## src/rtl/camera_follow_if.sv

```systemverilog
// camera_follow_if: frame request, tracked target and camera result signals of camera_follow.
interface camera_follow_if #(
    parameter int WORLD_BITS = 32
) ();
    logic                         new_frame_in;
    logic                         target_valid_in;
    logic                         snap_in;
    logic signed [WORLD_BITS-1:0] target_x_in;
    logic signed [WORLD_BITS-1:0] target_y_in;
    logic signed [WORLD_BITS-1:0] camera_x_out;
    logic signed [WORLD_BITS-1:0] camera_y_out;
    logic                         camera_valid_out;
    logic                         busy_out;
    logic                         missed_out;
    modport master (
        output new_frame_in, target_valid_in, snap_in, target_x_in, target_y_in,
        input  camera_x_out, camera_y_out, camera_valid_out, busy_out, missed_out
    );
    modport slave (
        input  new_frame_in, target_valid_in, snap_in, target_x_in, target_y_in,
        output camera_x_out, camera_y_out, camera_valid_out, busy_out, missed_out
    );
endinterface

```

## src/rtl/camera_follow.sv

```systemverilog
// camera_follow: once per frame eases the camera toward the tracked target with a deadzone, optional snap and bound clamp.
module camera_follow #(
    parameter int                           WORLD_BITS   = 32,
    parameter int                           SMOOTH_SHIFT = 3,
    parameter int unsigned                  DEADZONE     = 64,
    parameter logic signed [WORLD_BITS-1:0] MIN_X        = -(2**20),
    parameter logic signed [WORLD_BITS-1:0] MAX_X        = 2**20,
    parameter logic signed [WORLD_BITS-1:0] MIN_Y        = -(2**20),
    parameter logic signed [WORLD_BITS-1:0] MAX_Y        = 2**20,
    parameter logic signed [WORLD_BITS-1:0] RESET_X      = '0,
    parameter logic signed [WORLD_BITS-1:0] RESET_Y      = '0
) (
    input logic            clk_in,
    input logic            rst_n_in,
    camera_follow_if.slave bus_io
);
    typedef enum logic [2:0] {IDLE, CAPTURE, STEP, CLAMP, COMMIT} state_t;
    localparam logic signed [WORLD_BITS:0] DZ  = (WORLD_BITS+1)'(DEADZONE);
    localparam logic signed [WORLD_BITS:0] ONE = (WORLD_BITS+1)'(1);
    state_t                       state_q, state_d;
    logic signed [WORLD_BITS-1:0] tgt_x_q, tgt_y_q, sx_q, sy_q, cx_q, cy_q, cam_x_q, cam_y_q;
    logic signed [WORLD_BITS:0]   nx_q, ny_q;
    logic                         snap_q, valid_q, missed_q;
    function automatic logic signed [WORLD_BITS:0] ext(input logic signed [WORLD_BITS-1:0] v);
        return {v[WORLD_BITS-1], v};
    endfunction
    // Step outside the deadzone is never zero so the camera always closes in.
    function automatic logic signed [WORLD_BITS:0] ease(input logic signed [WORLD_BITS:0] e);
        logic signed [WORLD_BITS:0] p, n;
        p = (e - DZ) >>> SMOOTH_SHIFT;
        n = (e + DZ) >>> SMOOTH_SHIFT;
        return (e > DZ) ? ((p == '0) ? ONE : p) : (e < -DZ) ? ((n == '0) ? -ONE : n) : '0;
    endfunction
    function automatic logic signed [WORLD_BITS-1:0] clamp(input logic signed [WORLD_BITS:0] v,
                                                           input logic signed [WORLD_BITS-1:0] lo,
                                                           input logic signed [WORLD_BITS-1:0] hi);
        return (v < ext(lo)) ? lo : (v > ext(hi)) ? hi : v[WORLD_BITS-1:0];
    endfunction
    always_comb begin
        state_d = IDLE;
        case (state_q)
            IDLE:    state_d = bus_io.new_frame_in ? CAPTURE : IDLE;
            CAPTURE: state_d = STEP;
            STEP:    state_d = CLAMP;
            CLAMP:   state_d = COMMIT;
            default: state_d = IDLE;
        endcase
    end
    always_ff @(posedge clk_in) begin
        if (!rst_n_in) begin
            state_q  <= IDLE;
            tgt_x_q  <= RESET_X;
            tgt_y_q  <= RESET_Y;
            cam_x_q  <= RESET_X;
            cam_y_q  <= RESET_Y;
            snap_q   <= 1'b0;
            valid_q  <= 1'b0;
            missed_q <= 1'b0;
        end else begin
            state_q <= state_d;
            valid_q <= state_q == COMMIT;
            if (bus_io.target_valid_in) begin
                tgt_x_q <= bus_io.target_x_in;
                tgt_y_q <= bus_io.target_y_in;
            end
            // snap_in belongs to the frame pulse, so it is taken on that same edge.
            if (state_q == IDLE && bus_io.new_frame_in) snap_q <= bus_io.snap_in;
            if (state_q != IDLE && bus_io.new_frame_in) missed_q <= 1'b1;
            if (state_q == CAPTURE) begin
                sx_q <= tgt_x_q;
                sy_q <= tgt_y_q;
            end
            if (state_q == STEP) begin
                nx_q <= snap_q ? ext(sx_q) : ext(cam_x_q) + ease(ext(sx_q) - ext(cam_x_q));
                ny_q <= snap_q ? ext(sy_q) : ext(cam_y_q) + ease(ext(sy_q) - ext(cam_y_q));
            end
            if (state_q == CLAMP) begin
                cx_q <= clamp(nx_q, MIN_X, MAX_X);
                cy_q <= clamp(ny_q, MIN_Y, MAX_Y);
            end
            if (state_q == COMMIT) begin
                cam_x_q <= cx_q;
                cam_y_q <= cy_q;
            end
        end
    end
    assign bus_io.camera_x_out     = cam_x_q;
    assign bus_io.camera_y_out     = cam_y_q;
    assign bus_io.camera_valid_out = valid_q;
    assign bus_io.busy_out         = state_q != IDLE;
    assign bus_io.missed_out       = missed_q;
endmodule

```

## src/flat_wrapper.sv

```systemverilog
// flat-port wrapper written by rule: the top's interface ports become plain ports
module camera_follow_flat 
#(
    parameter int                           WORLD_BITS   = 32,
    parameter int                           SMOOTH_SHIFT = 3,
    parameter int unsigned                  DEADZONE     = 64,
    parameter logic signed [WORLD_BITS-1:0] MIN_X        = -(2**20),
    parameter logic signed [WORLD_BITS-1:0] MAX_X        = 2**20,
    parameter logic signed [WORLD_BITS-1:0] MIN_Y        = -(2**20),
    parameter logic signed [WORLD_BITS-1:0] MAX_Y        = 2**20,
    parameter logic signed [WORLD_BITS-1:0] RESET_X      = '0,
    parameter logic signed [WORLD_BITS-1:0] RESET_Y      = '0
)
  (clk_in, rst_n_in, bus_io_new_frame_in, bus_io_target_valid_in, bus_io_snap_in, bus_io_target_x_in, bus_io_target_y_in, bus_io_camera_x_out, bus_io_camera_y_out, bus_io_camera_valid_out, bus_io_busy_out, bus_io_missed_out);
  camera_follow_if #(.WORLD_BITS(WORLD_BITS)) bus_io_i ();
  input logic clk_in;
  input logic rst_n_in;
  input wire logic [$bits(bus_io_i.new_frame_in)-1:0] bus_io_new_frame_in;
  input wire logic [$bits(bus_io_i.target_valid_in)-1:0] bus_io_target_valid_in;
  input wire logic [$bits(bus_io_i.snap_in)-1:0] bus_io_snap_in;
  input wire logic [$bits(bus_io_i.target_x_in)-1:0] bus_io_target_x_in;
  input wire logic [$bits(bus_io_i.target_y_in)-1:0] bus_io_target_y_in;
  output wire logic [$bits(bus_io_i.camera_x_out)-1:0] bus_io_camera_x_out;
  output wire logic [$bits(bus_io_i.camera_y_out)-1:0] bus_io_camera_y_out;
  output wire logic [$bits(bus_io_i.camera_valid_out)-1:0] bus_io_camera_valid_out;
  output wire logic [$bits(bus_io_i.busy_out)-1:0] bus_io_busy_out;
  output wire logic [$bits(bus_io_i.missed_out)-1:0] bus_io_missed_out;
  assign bus_io_i.new_frame_in = bus_io_new_frame_in;
  assign bus_io_i.target_valid_in = bus_io_target_valid_in;
  assign bus_io_i.snap_in = bus_io_snap_in;
  assign bus_io_i.target_x_in = bus_io_target_x_in;
  assign bus_io_i.target_y_in = bus_io_target_y_in;
  assign bus_io_camera_x_out = bus_io_i.camera_x_out;
  assign bus_io_camera_y_out = bus_io_i.camera_y_out;
  assign bus_io_camera_valid_out = bus_io_i.camera_valid_out;
  assign bus_io_busy_out = bus_io_i.busy_out;
  assign bus_io_missed_out = bus_io_i.missed_out;
  camera_follow #(.WORLD_BITS(WORLD_BITS), .SMOOTH_SHIFT(SMOOTH_SHIFT), .DEADZONE(DEADZONE), .MIN_X(MIN_X), .MAX_X(MAX_X), .MIN_Y(MIN_Y), .MAX_Y(MAX_Y), .RESET_X(RESET_X), .RESET_Y(RESET_Y)) u_core (.clk_in(clk_in), .rst_n_in(rst_n_in), .bus_io(bus_io_i));
endmodule
```

## config.mk

```make
export PLATFORM = asap7
export DESIGN_NAME = camera_follow_flat
export DESIGN_NICKNAME = d
export VERILOG_FILES = /design/src/rtl/camera_follow_if.sv /design/src/rtl/camera_follow.sv /design/src/flat_wrapper.sv
export SDC_FILE = /design/constraint.sdc
export NUM_CORES = 1
export LEC_CHECK = 0
export ABC_AREA = 1
export BUFFER_PORTS_ARGS = -buffer_cell BUFx2_ASAP7_75t_R
export CAP_MARGIN = 20
export CELL_PAD_IN_SITES_DETAIL_PLACEMENT = 1
export CELL_PAD_IN_SITES_GLOBAL_PLACEMENT = 1
export CORE_ASPECT_RATIO = 1.4
export CORE_MARGIN = 1
export CORE_UTILIZATION = 50
export CORNER = TC
export CTS_BUF_LIST = BUFx8_ASAP7_75t_R
export DETAILED_ROUTE_END_ITERATION = 10
export PLACE_DENSITY = 0.82
export REMOVE_ABC_BUFFERS = 1
export SLEW_MARGIN = 10
export SYNTH_ARGS = -nofsm -noshare
export SYNTH_HDL_FRONTEND = slang
export SYNTH_SLANG_ARGS = --single-unit
```

## constraint.sdc

```tcl
# times in ps, capacitances in fF
create_clock -name clk_in -period 920 [get_ports clk_in]
set_input_delay 92 -clock clk_in [delete_from_list [all_inputs] [get_ports clk_in]]
set_output_delay 92 -clock clk_in [all_outputs]
set_load 2 [all_outputs]
```

==> metrics.yaml, run 1 <==
clocking:
  cts-hold-fix-buffers: 0
  clockBufferDepth: 3
  ctsRootBufferMaster: "BUFx8"
  cts_made_buffers: 40
  clock_sinks: 326
  tritoncts: "done"
  path_clk_slew_ps: 17
  cts_htree_levels: 2
  insertion_delay_ps: 89
worst_setup_path:
  end_kind: "flip-flop"
  slowest_delay_ps: 69
  crit_fanout: 9
  critPathKind: "reg -> reg"
  cp.required_ps: 1002
  arrival_ps: 974
  start_kind: "flip-flop"
  cp_slowest_cell: "DFFHQNx2"
  path_common_cell: "AOI21x1"
sta:
  min_period_ps: 892.0
  rsz0062_at_grt: "true"
  max_slew.worst_pin.slew_ps: 263.3
  clock_skew_ps: 6.900
  hold_viol: 0
  period_share_pct: 96.95
  relSlewSlack_pct: 17.71
  fmax_mhz: 1121
  setup_ws_ps: 28.04
  fin_tns_setup_ps: 0
  report.final.setup_viol: 0
  slew_viol_final: 0
final_layout:
  drive_gt1_share_pct: 29.47
  syn_to_final_growth_pct: 6.712
  finalCoreUtilization_pct: 53.88
  num_antenna_cells: 0
  final_area_sq_um: 440.9
  layout.nets: 3804
drt:
  num_vias: 30749
  via_per_inst: 7.662
  wl_m4_um: 730
  wl_per_cell_um: 2.872
  drt-m2-wl_um: 3693
  ant_nets: 0
  firstDrtPassIters: 5
  drt_iter0_markers: 481
  wl_um: 11530
  drc: 0
  wl_m3_um: 6702
logic_synthesis:
  async_flop_share_pct: 0
  syn_area_sq_um: 413.2
  synth_comb_area_leader: "simple AND/OR/NAND/NOR gates"
  yosys.area_share.xor_xnor_pct: 11.70
  syn_area_per_cell_sq_um: 0.1157
  yosysWarnings: 1
  yosys.area_share.adder_pct: 0.5470
  yosys_register_bits: 326
  synth_flop_cell: "DFFHQNx1"
  syn_inst: 3572
  synth-compound-area-share_pct: 28.03
  netlist-cell-type-count: 49
  ys_seq_area_share_pct: 23.01
  synth-simple-area-share_pct: 28.52
grt:
  grt-ovfl-total: 0
  globalRoutem2Util_pct: 27.15
  grt_max_degree: 62
  grt_first_pass_wirelength_um: 16830
  busiest_layer: "M3"
  grt_util_m3_pct: 35.56
  grt_pass1_vias: 28925
  m4_usage_pct: 1.820
  grt.total_usage_pct: 14.29
status:
  status: "finished, final reports clean"
pwr:
  p_total_mw: 3.584
  p_leak_nw: 378.5
  ir_drop_uv: 2382
  power_density_mw_per_mm2: 8129
die:
  io_pins: 136
  die_w_um: 26.29
  die_y_um: 36.01
  rows: 125
  initial_core_util_pct: 50.49
  core_sq_um: 818.3
  die_area_sq_um: 946.9
placement:
  numPortBuffers: 135
  place_congestion: 0.6470
  dp_hpwl_um: 9531
  post-place-ws_ps: -72.69
  place_area_sq_um: 425.4
flow_run:
  max-cap-violations: 0
hold_path:
  hp-class: "in -> reg"
area by class of cell:
type	instances	area (sq um)
tap	250	7.290
inverter	500	22.58
clock inverter	22	1.575
timing repair buffer	251	20.38
multi-input combinational	2612	284.7
clock buffer	52	9.098
sequential	326	95.24
fill	6024	377.4
flip-flops by register name, summed over array words and instances, names as in the netlist:
| register | count |
|---|---|
| u_core.bus_io.camera_x_out | 32 |
| u_core.bus_io.camera_y_out | 32 |
| u_core.cx_q | 32 |
| u_core.cy_q | 32 |
| u_core.nx_q | 32 |
| u_core.ny_q | 32 |
| u_core.sx_q | 32 |
| u_core.sy_q | 32 |
| u_core.tgt_x_q | 32 |
| u_core.tgt_y_q | 32 |
| u_core.state_q | 3 |
| u_core.bus_io.camera_valid_out | 1 |
| u_core.bus_io.missed_out | 1 |
| u_core.snap_q | 1 |
per-stage QoR:
step | hold slack (ps) | instances
after floorplan | 50.61 | 3438
after global placement | 51.90 | 3895
after detailed placement | 52.38 | 3895
after CTS | 21.45 | 3973
after global routing | 19.49 | 4013
final | 25.91 | 4013
power by group:
part / internal, mW / switching, mW
clock network: 0.198 / 0.168
logic: 0.998 / 1.52
registers: 0.609 / 0.0935
worst max-delay path: cells and delay by family (launching register included):
family	cells	cell delay, ps
adders and majority gates	2	84
AOI/OAI and AO/OA	12	271
xor gates and xnor gates	1	35
and+or+nand+nor	12	286
buffers and inverters	6	128
DFF	1	69
synthesized netlist by cell type (54+ instances only):
library cell | count | area share (%)
INVx1 | 470 | 5.0
NAND2x1 | 461 | 9.8
NOR2x1 | 400 | 8.5
DFFHQNx1 | 326 | 23
OAI21x1 | 264 | 7.5
AO21x1 | 254 | 5.4
AOI21x1 | 252 | 7.1
XOR2x2 | 230 | 8.9
OA21x2 | 166 | 4.1
AND2x2 | 124 | 2.6
BUFx2 | 99 | 1.7
XNOR2x2 | 67 | 2.6
OA211x2 | 54 | 1.5
per-layer routing:
metal	vias to the layer above	share of wire (%)
M1	11845	-
M5	0	3.5
M7	-	0
M4	192	6.3
M3	1289	58
M6	0	0
M2	17423	32
worst paths after layout:
path                                              start  slack (ps)                             end  depth (start not counted)
max          u_core.bus_io.camera_x_out[3]$_SDFFE_PN0P_          28       u_core.nx_q[22]$_DFFE_PP_                         33
min                               bus_io_target_y_in[8]          26  u_core.tgt_y_q[8]$_SDFFE_PN0P_                          2
max reg2reg  u_core.bus_io.camera_x_out[3]$_SDFFE_PN0P_          28       u_core.nx_q[22]$_DFFE_PP_                         33
min reg2reg                u_core.cx_q[4]$_SDFFCE_PP0P_          53    u_core.cx_q[4]$_SDFFCE_PP0P_                          1
cells in the final DEF, fill, tap and decap left out, drive strengths merged:
cell type	instances
INV	521
NAND2	486
NOR2	426
DFFHQN	326
BUF	303
OAI21	264
AO21	256
AOI21	252
XOR2	233
OA21	166
AND2	128
XNOR2	68
NAND3	55
OA211	54
OAI22	42
AND3	41
NOR3	27
OR2	23
AO32	21
OR3	17
AND4	13
MAJ	11
AND5	8
OR4	5
AO22	5
FA	4
AOI22	3
AO221	2
OR5	2
CKINVDC	1
cells by family (layout without fill, tap and decap cells):
kind of cell / Yosys count / count (layout)
and+or+nand+nor: 1231 / 1231
AOI/OAI and AO/OA: 1065 / 1065
buffers and inverters: 634 / 825
DFF: 326 / 326
xor gates and xnor gates: 301 / 301
adders and majority gates: 15 / 15
what timing repair did:
item / 4_1_cts / 5_1_grt
gates resized for setup: 2 / 23
cloned: 0 / 0
pin swaps: 1 / 11
setup buffers: 4 / 40
setup endpoints to repair: 27 / 26
Power figures use the tool's default switching activity.
==> run 2: changes to the inputs <==
--- a/config.mk
+++ b/config.mk
@@ -17,6 +17,7 @@
 export CTS_BUF_LIST = BUFx8_ASAP7_75t_R
 export DETAILED_ROUTE_END_ITERATION = 10
 export PLACE_DENSITY = 0.82
+export RECOVER_POWER = 100
 export REMOVE_ABC_BUFFERS = 1
 export SLEW_MARGIN = 10
 export SYNTH_ARGS = -nofsm -noshare
==> metrics.yaml, run 2 (synthesis gave the netlist of run 1 again) <==
grt:
  grt-ovfl-total: 0  # unchanged
  grt.total_usage_pct: 14.29  # unchanged
  grt_pass1_vias: 28925  # unchanged
  grt_first_pass_wirelength_um: 16830  # unchanged
  grt_max_degree: 62  # unchanged
drt:
  via_per_inst: 7.635  # -0.35%
  drc: 0  # unchanged
  wl_per_cell_um: 2.869  # about the same
  ant_nets: 0  # unchanged
  firstDrtPassIters: 5  # unchanged
  wl_um: 11510  # about the same
  num_vias: 30641  # -0.35%
  drt_iter0_markers: 505  # +5.0%
final_layout:
  syn_to_final_growth_pct: 6.655  # about the same
  fillers: 6025  # +0.017%
  final_cell_mix: "INVx1, NAND2x1, NOR2x1, DFFHQNx1, OAI21x1"
  num_antenna_cells: 0  # unchanged
  drive_gt1_share_pct: 29.29  # -0.19 points
  final_common_cell: "INVx1"
  layout.nets: 3804  # unchanged
die:
  die_area_sq_um: 946.9  # unchanged
  die_y_um: 36.01  # unchanged
  initial_core_util_pct: 50.49  # unchanged
  io_pins: 136  # unchanged
  core_sq_um: 818.3  # unchanged
  die_w_um: 26.29  # unchanged
  rows: 125  # unchanged
worst_setup_path:
  critPathKind: "reg -> reg"
  cp.required_ps: 1001  # about the same
  path_common_cell: "AOI21x1"
  start_kind: "flip-flop"
  crit_fanout: 9  # unchanged
  cp_top_family: "simple AND/OR/NAND/NOR gates"
  cp_num_buf_inv: 6  # unchanged
  slowest_delay_ps: 69  # about the same
  cp_slowest_cell: "DFFHQNx2"
  arrival_ps: 974  # about the same
  end_kind: "flip-flop"
sta:
  rsz0062_at_grt: "true"
  fmax_mhz: 1120  # about the same
  max_slew.worst_pin.slew_ps: 513.1  # +249.8 ps
  min_period_ps: 892.6  # +0.6241 ps
  clock_skew_ps: 6.946  # +0.04658 ps
  hold_viol: 0  # unchanged
  slew_viol_final: 62  # +62
  relSlewSlack_pct: -60.34  # -78 points
  report.final.setup_viol: 0  # unchanged
  period_share_pct: 97.02  # about the same
  fin_tns_setup_ps: 0  # unchanged
clocking:
  insertion_delay_ps: 89  # about the same
  path_clk_slew_ps: 17  # about the same
  ctsRootBufferMaster: "BUFx8"
  clock_sinks: 326  # unchanged
  clockBufferDepth: 3  # unchanged
  cts_made_buffers: 40  # unchanged
  cts_htree_levels: 2  # unchanged
  tritoncts: "done"
pwr:
  power_frac_seq_pct: 19.6  # about the same
  clkPwrFrac_pct: 10.2  # about the same
  pwr-share-comb_pct: 70.2  # about the same
  intPower_mw: 1.805  # about the same
  p_total_mw: 3.584  # about the same
  power_switching_mw: 1.778  # about the same
  power_density_mw_per_mm2: 8132  # about the same
  ir_drop_uv: 2380  # -0.11%
  p_leak_nw: 377.8  # -0.18%
  switching_share_pct: 49.63  # about the same
hold_path:
  hp-class: "in -> reg"
placement:
  place_congestion: 0.6470  # unchanged
  dp_hpwl_um: 9531  # unchanged
  numPortBuffers: 135  # unchanged
status:
  violations: "max-capacitance violations, max-slew violations"
  status: "finished with violations"
flow_run:
  max-cap-violations: 1  # +1
-- run 2: cell types whose count changed in the layout (fill, tap and decap cells not counted) --
| cell | before | now |
|---|---|---|
| BUFx3 | 110 | 107 |
| INVx3 | 6 | 5 |
| BUFx6f | 6 | 5 |
| INVx1 | 469 | 476 |
| BUFx2 | 134 | 138 |
| INVx2 | 41 | 35 |
-- run 2: layout make-up --
class / instances / area, sq um / share of cell area [%]
flip-flops and latches: 326 / 95.24 / 21.61
repair buffers: 251 / 20.27 / 4.599
clock inverters: 22 / 1.575 / 0.3573
clock buffers: 52 / 9.098 / 2.065
inverters: 500 / 22.47 / 5.099
well taps: 250 / 7.290 / 1.654
multi-input cells: 2612 / 284.7 / 64.61
-- run 2: path summary, 6_finish.rpt --
kind,cells after the start,to,start,slack [ps]
hold reg to reg,1,u_core.cx_q[4]$_SDFFCE_PP0P_,u_core.cx_q[4]$_SDFFCE_PP0P_,53
setup / recovery,33,u_core.nx_q[22]$_DFFE_PP_,u_core.bus_io.camera_x_out[3]$_SDFFE_PN0P_,27
hold / removal,2,u_core.tgt_y_q[8]$_SDFFE_PN0P_,bus_io_target_y_in[8],26
setup reg to reg,33,u_core.nx_q[22]$_DFFE_PP_,u_core.bus_io.camera_x_out[3]$_SDFFE_PN0P_,27
-- run 2: layer usage --
layer,GRT usage (%),routed length [um],vias to the layer above
M1,-,-,11845
M2,27.15,3669,17357
M3,35.56,6711,1257
M4,1.820,737,182
M5,3.379,395,0
M6,0,0,0
M7,0,0,-
-- run 2: timing repair --
item,CTS,global route
resized for setup,2,23
hold buffers,0,0
endpoints found under the setup margin,27,26
setup buffers,4,40
pin swaps,1,11
-- run 2: through the flow --
stage / hold slack, ps / utilization, % / setup slack [ps] / instance area [sq um] / instances
final: 25.85 / 53.85 / 27.41 / 440.7 / 4013
after global routing: 19.49 / 53.85 / -2.616 / 440.7 / 4013
after CTS: 21.45 / 53.34 / 4.955 / 436.5 / 3973
after detailed placement: 52.38 / 51.99 / -72.69 / 425.4 / 3895
after global placement: 51.90 / 51.99 / -72.00 / 425.4 / 3895
after floorplan: 50.61 / - / -31.87 / 401.7 / 3438
-- run 2: power by group through the flow --
stage	Sequential, mW	Combinational, mW	Clock (mW)
detailed placement	0.718	2.47	0
global route	0.708	2.61	0.379
finish	0.702	2.52	0.365
CTS	0.703	2.49	0.366
global placement	0.716	2.46	0
floorplan	0.705	2.14	0
==> run 3: changes to the inputs <==
--- a/config.mk
+++ b/config.mk
@@ -10,7 +10,7 @@
 export CAP_MARGIN = 20
 export CELL_PAD_IN_SITES_DETAIL_PLACEMENT = 1
 export CELL_PAD_IN_SITES_GLOBAL_PLACEMENT = 1
-export CORE_ASPECT_RATIO = 1.4
+export CORE_ASPECT_RATIO = 1.1
 export CORE_MARGIN = 1
 export CORE_UTILIZATION = 50
 export CORNER = TC
==> metrics.yaml, run 3 (synthesis gave the netlist of run 1 again) <==
status:
  status: "finished with violations"
  violations: "max-capacitance violations, max-slew violations"
clocking:
  ctsRootBufferMaster: "BUFx8"
  insertion_delay_ps: 90  # about the same
  cts-hold-fix-buffers: 0  # unchanged
  clock_sinks: 326  # unchanged
  cts_made_buffers: 42  # +5.0%
  clockBufferDepth: 3  # unchanged
  tritoncts: "done"
  cts_htree_levels: 2  # unchanged
  path_clk_slew_ps: 16  # about the same
drt:
  wl_m3_um: 5310  # -21%
  ant_nets: 0  # unchanged
  drt_iter0_markers: 416  # -18%
  maxUsedRoutingLayer: "M5"
  num_vias: 30927  # +0.93%
  firstDrtPassIters: 4  # -1
  wl_per_cell_um: 2.744  # -4.4%
  via_per_inst: 7.720  # +1.1%
  wl_m4_um: 1040  # +41%
  drt-m2-wl_um: 4491  # +22%
  drc: 0  # unchanged
  wl_um: 10990  # -4.5%
die:
  rows: 111  # -11%
  io_pins: 136  # unchanged
  die_w_um: 29.41  # +12%
  initial_core_util_pct: 50.35  # -0.14 points
  die_area_sq_um: 945.4  # -0.15%
  core_sq_um: 820.5  # +0.27%
  die_y_um: 32.15  # -11%
flow_run:
  max-cap-violations: 2  # +1
final_layout:
  syn_to_final_growth_pct: 5.851
  finalCoreUtilization_pct: 53.30  # -0.55 points
  final_cell_mix: "INVx1, NAND2x1, NOR2x1, DFFHQNx1, OAI21x1"
  drive_gt1_share_pct: 28.22  # -1.1 points
  layout.nets: 3772  # -0.84%
  final_common_cell: "INVx1"
  fillers: 6132  # +1.8%
  multi_input_area_sq_um: 284.4  # -0.11%
  ff_latch_area_sq_um: 95.15  # about the same
  num_antenna_cells: 0  # unchanged
grt:
  grt_first_pass_wirelength_um: 16210  # -3.7%
  grt.total_usage_pct: 13.68  # -0.60 points
  grt_max_degree: 93  # +50%
  grt-ovfl-total: 0  # unchanged
  grt_pass1_vias: 28103  # -2.8%
worst_setup_path:
  arrival_ps: 973  # about the same
  reg2reg_from: "u_core.bus_io.camera_x_out[7]$_SDFFE_PN0P_"
  cp_slowest_cell: "DFFHQNx1"
  path_common_cell: "AOI21x1"
  worstRegToRegCells: 31  # -6.1%
  slowest_delay_ps: 75  # +6 ps
  ff2ff_setup_slack_ps: 26  # -2 ps
  crit_fanout: 12  # +3
  start_kind: "flip-flop"
  crit_path_start: "u_core.bus_io.camera_x_out[7]$_SDFFE_PN0P_"
  critPathKind: "reg -> reg"
  regToRegEndpoint: "u_core.nx_q[22]$_DFFE_PP_"
  end_kind: "flip-flop"
  cp.required_ps: 999  # -2 ps
sta:
  min_period_ps: 894.3  # +1.703 ps
  hold_viol: 0  # unchanged
  slew_viol_final: 169  # +170%
  setup_ws_ps: 25.71  # -1.703 ps
  clock_skew_ps: 6.799  # -0.1471 ps
  max_slew.worst_pin.slew_ps: 530.6  # +17.50 ps
  fmax_mhz: 1118  # -0.19%
  report.final.setup_viol: 0  # unchanged
  relSlewSlack_pct: -65.81  # -5.5 points
  period_share_pct: 97.21  # +0.19 points
hold_path:
  hp-start: "bus_io_target_y_in[20]"
  hold_end: "u_core.tgt_y_q[20]$_SDFFE_PN0P_"
  hp-class: "in -> reg"
  holdPathStages: 2  # unchanged
pwr:
  power_density_mw_per_mm2: 8143  # +0.13%
  ir_drop_uv: 2885  # +21%
  p_leak_nw: 369.6  # -2.2%
placement:
  numPortBuffers: 135  # unchanged
  place_congestion: 0.6354  # -1.8%
  post-place-ws_ps: 8.385  # +81.07 ps
  dp_hpwl_um: 8844  # -7.2%
run 3: layout make-up:
cell class / instances / area share [%]
Inverter: 500 / 5.114
Clock buffer: 53 / 2.120
Multi-Input combinational cell: 2612 / 65.04
Timing Repair Buffer: 217 / 3.821
Clock inverter: 20 / 0.3000
Tap cell: 278 / 1.854
Sequential cell: 326 / 21.76
run 3: per-stage QoR:
| stage | power, mW | TNS (ps) | std cells | hold WS (ps) | cell area (sq um) |
|---|---|---|---|---|---|
| floorplan | 2.849 | -180.7 | 3438 | 50.61 | 401.7 |
| global placement | 3.146 | 0 | 3906 | 51.93 | 424.8 |
| detailed placement | 3.164 | 0 | 3906 | 52.30 | 424.8 |
| CTS | 3.531 | 0 | 3979 | 19.13 | 435.4 |
| global route | 3.678 | -8.096 | 4006 | 18.66 | 437.3 |
| finish | 3.561 | 0 | 4006 | 27.29 | 437.3 |
run 3: report_power, final:
part / internal, mW / switching, mW / total [mW]
Clock: 0.201 / 0.167 / 0.368
Sequential: 0.609 / 0.0959 / 0.705
Combinational: 0.987 / 1.50 / 2.49
Total: 1.80 / 1.76 / 3.56
run 3: timing repair:
| action | CTS | global route |
|---|---|---|
| setup endpoints to repair | 0 | 25 |
| resized for setup | 0 | 9 |
| setup buffers | 0 | 27 |
| hold endpoints to repair | 0 | 0 |
run 3: worst max-delay path: cells and delay by family (launching register included):
kind,cells,cell delay [ps]
AND/OR/NAND/NOR,13,326
AO/OA/AOI/OAI,11,241
adder cells (fa/ha/maj),2,94
buffers and inverters,4,86
flip-flops,1,75
XOR/XNOR,1,54
run 3: worst max path at each step:
stage | depth (start not counted) | slack (ps) | endpoint
final | 31 | 26 | u_core.nx_q[22]$_DFFE_PP_
after global routing | 37 | -8 | u_core.ny_q[30]$_DFFE_PP_
after CTS | 35 | 3 | u_core.ny_q[26]$_DFFE_PP_
after detailed placement | 35 | 8 | u_core.ny_q[26]$_DFFE_PP_
after global placement | 35 | 19 | u_core.ny_q[26]$_DFFE_PP_
after floorplan | 31 | -32 | u_core.ny_q[26]$_DFFE_PP_
run 3: routing by layer:
metal,vias up,track usage (%)
M1,11780,-
M2,17491,34.34
M3,1515,27.78
M4,141,2.736
M5,0,1.469
M6,0,0
M7,-,0
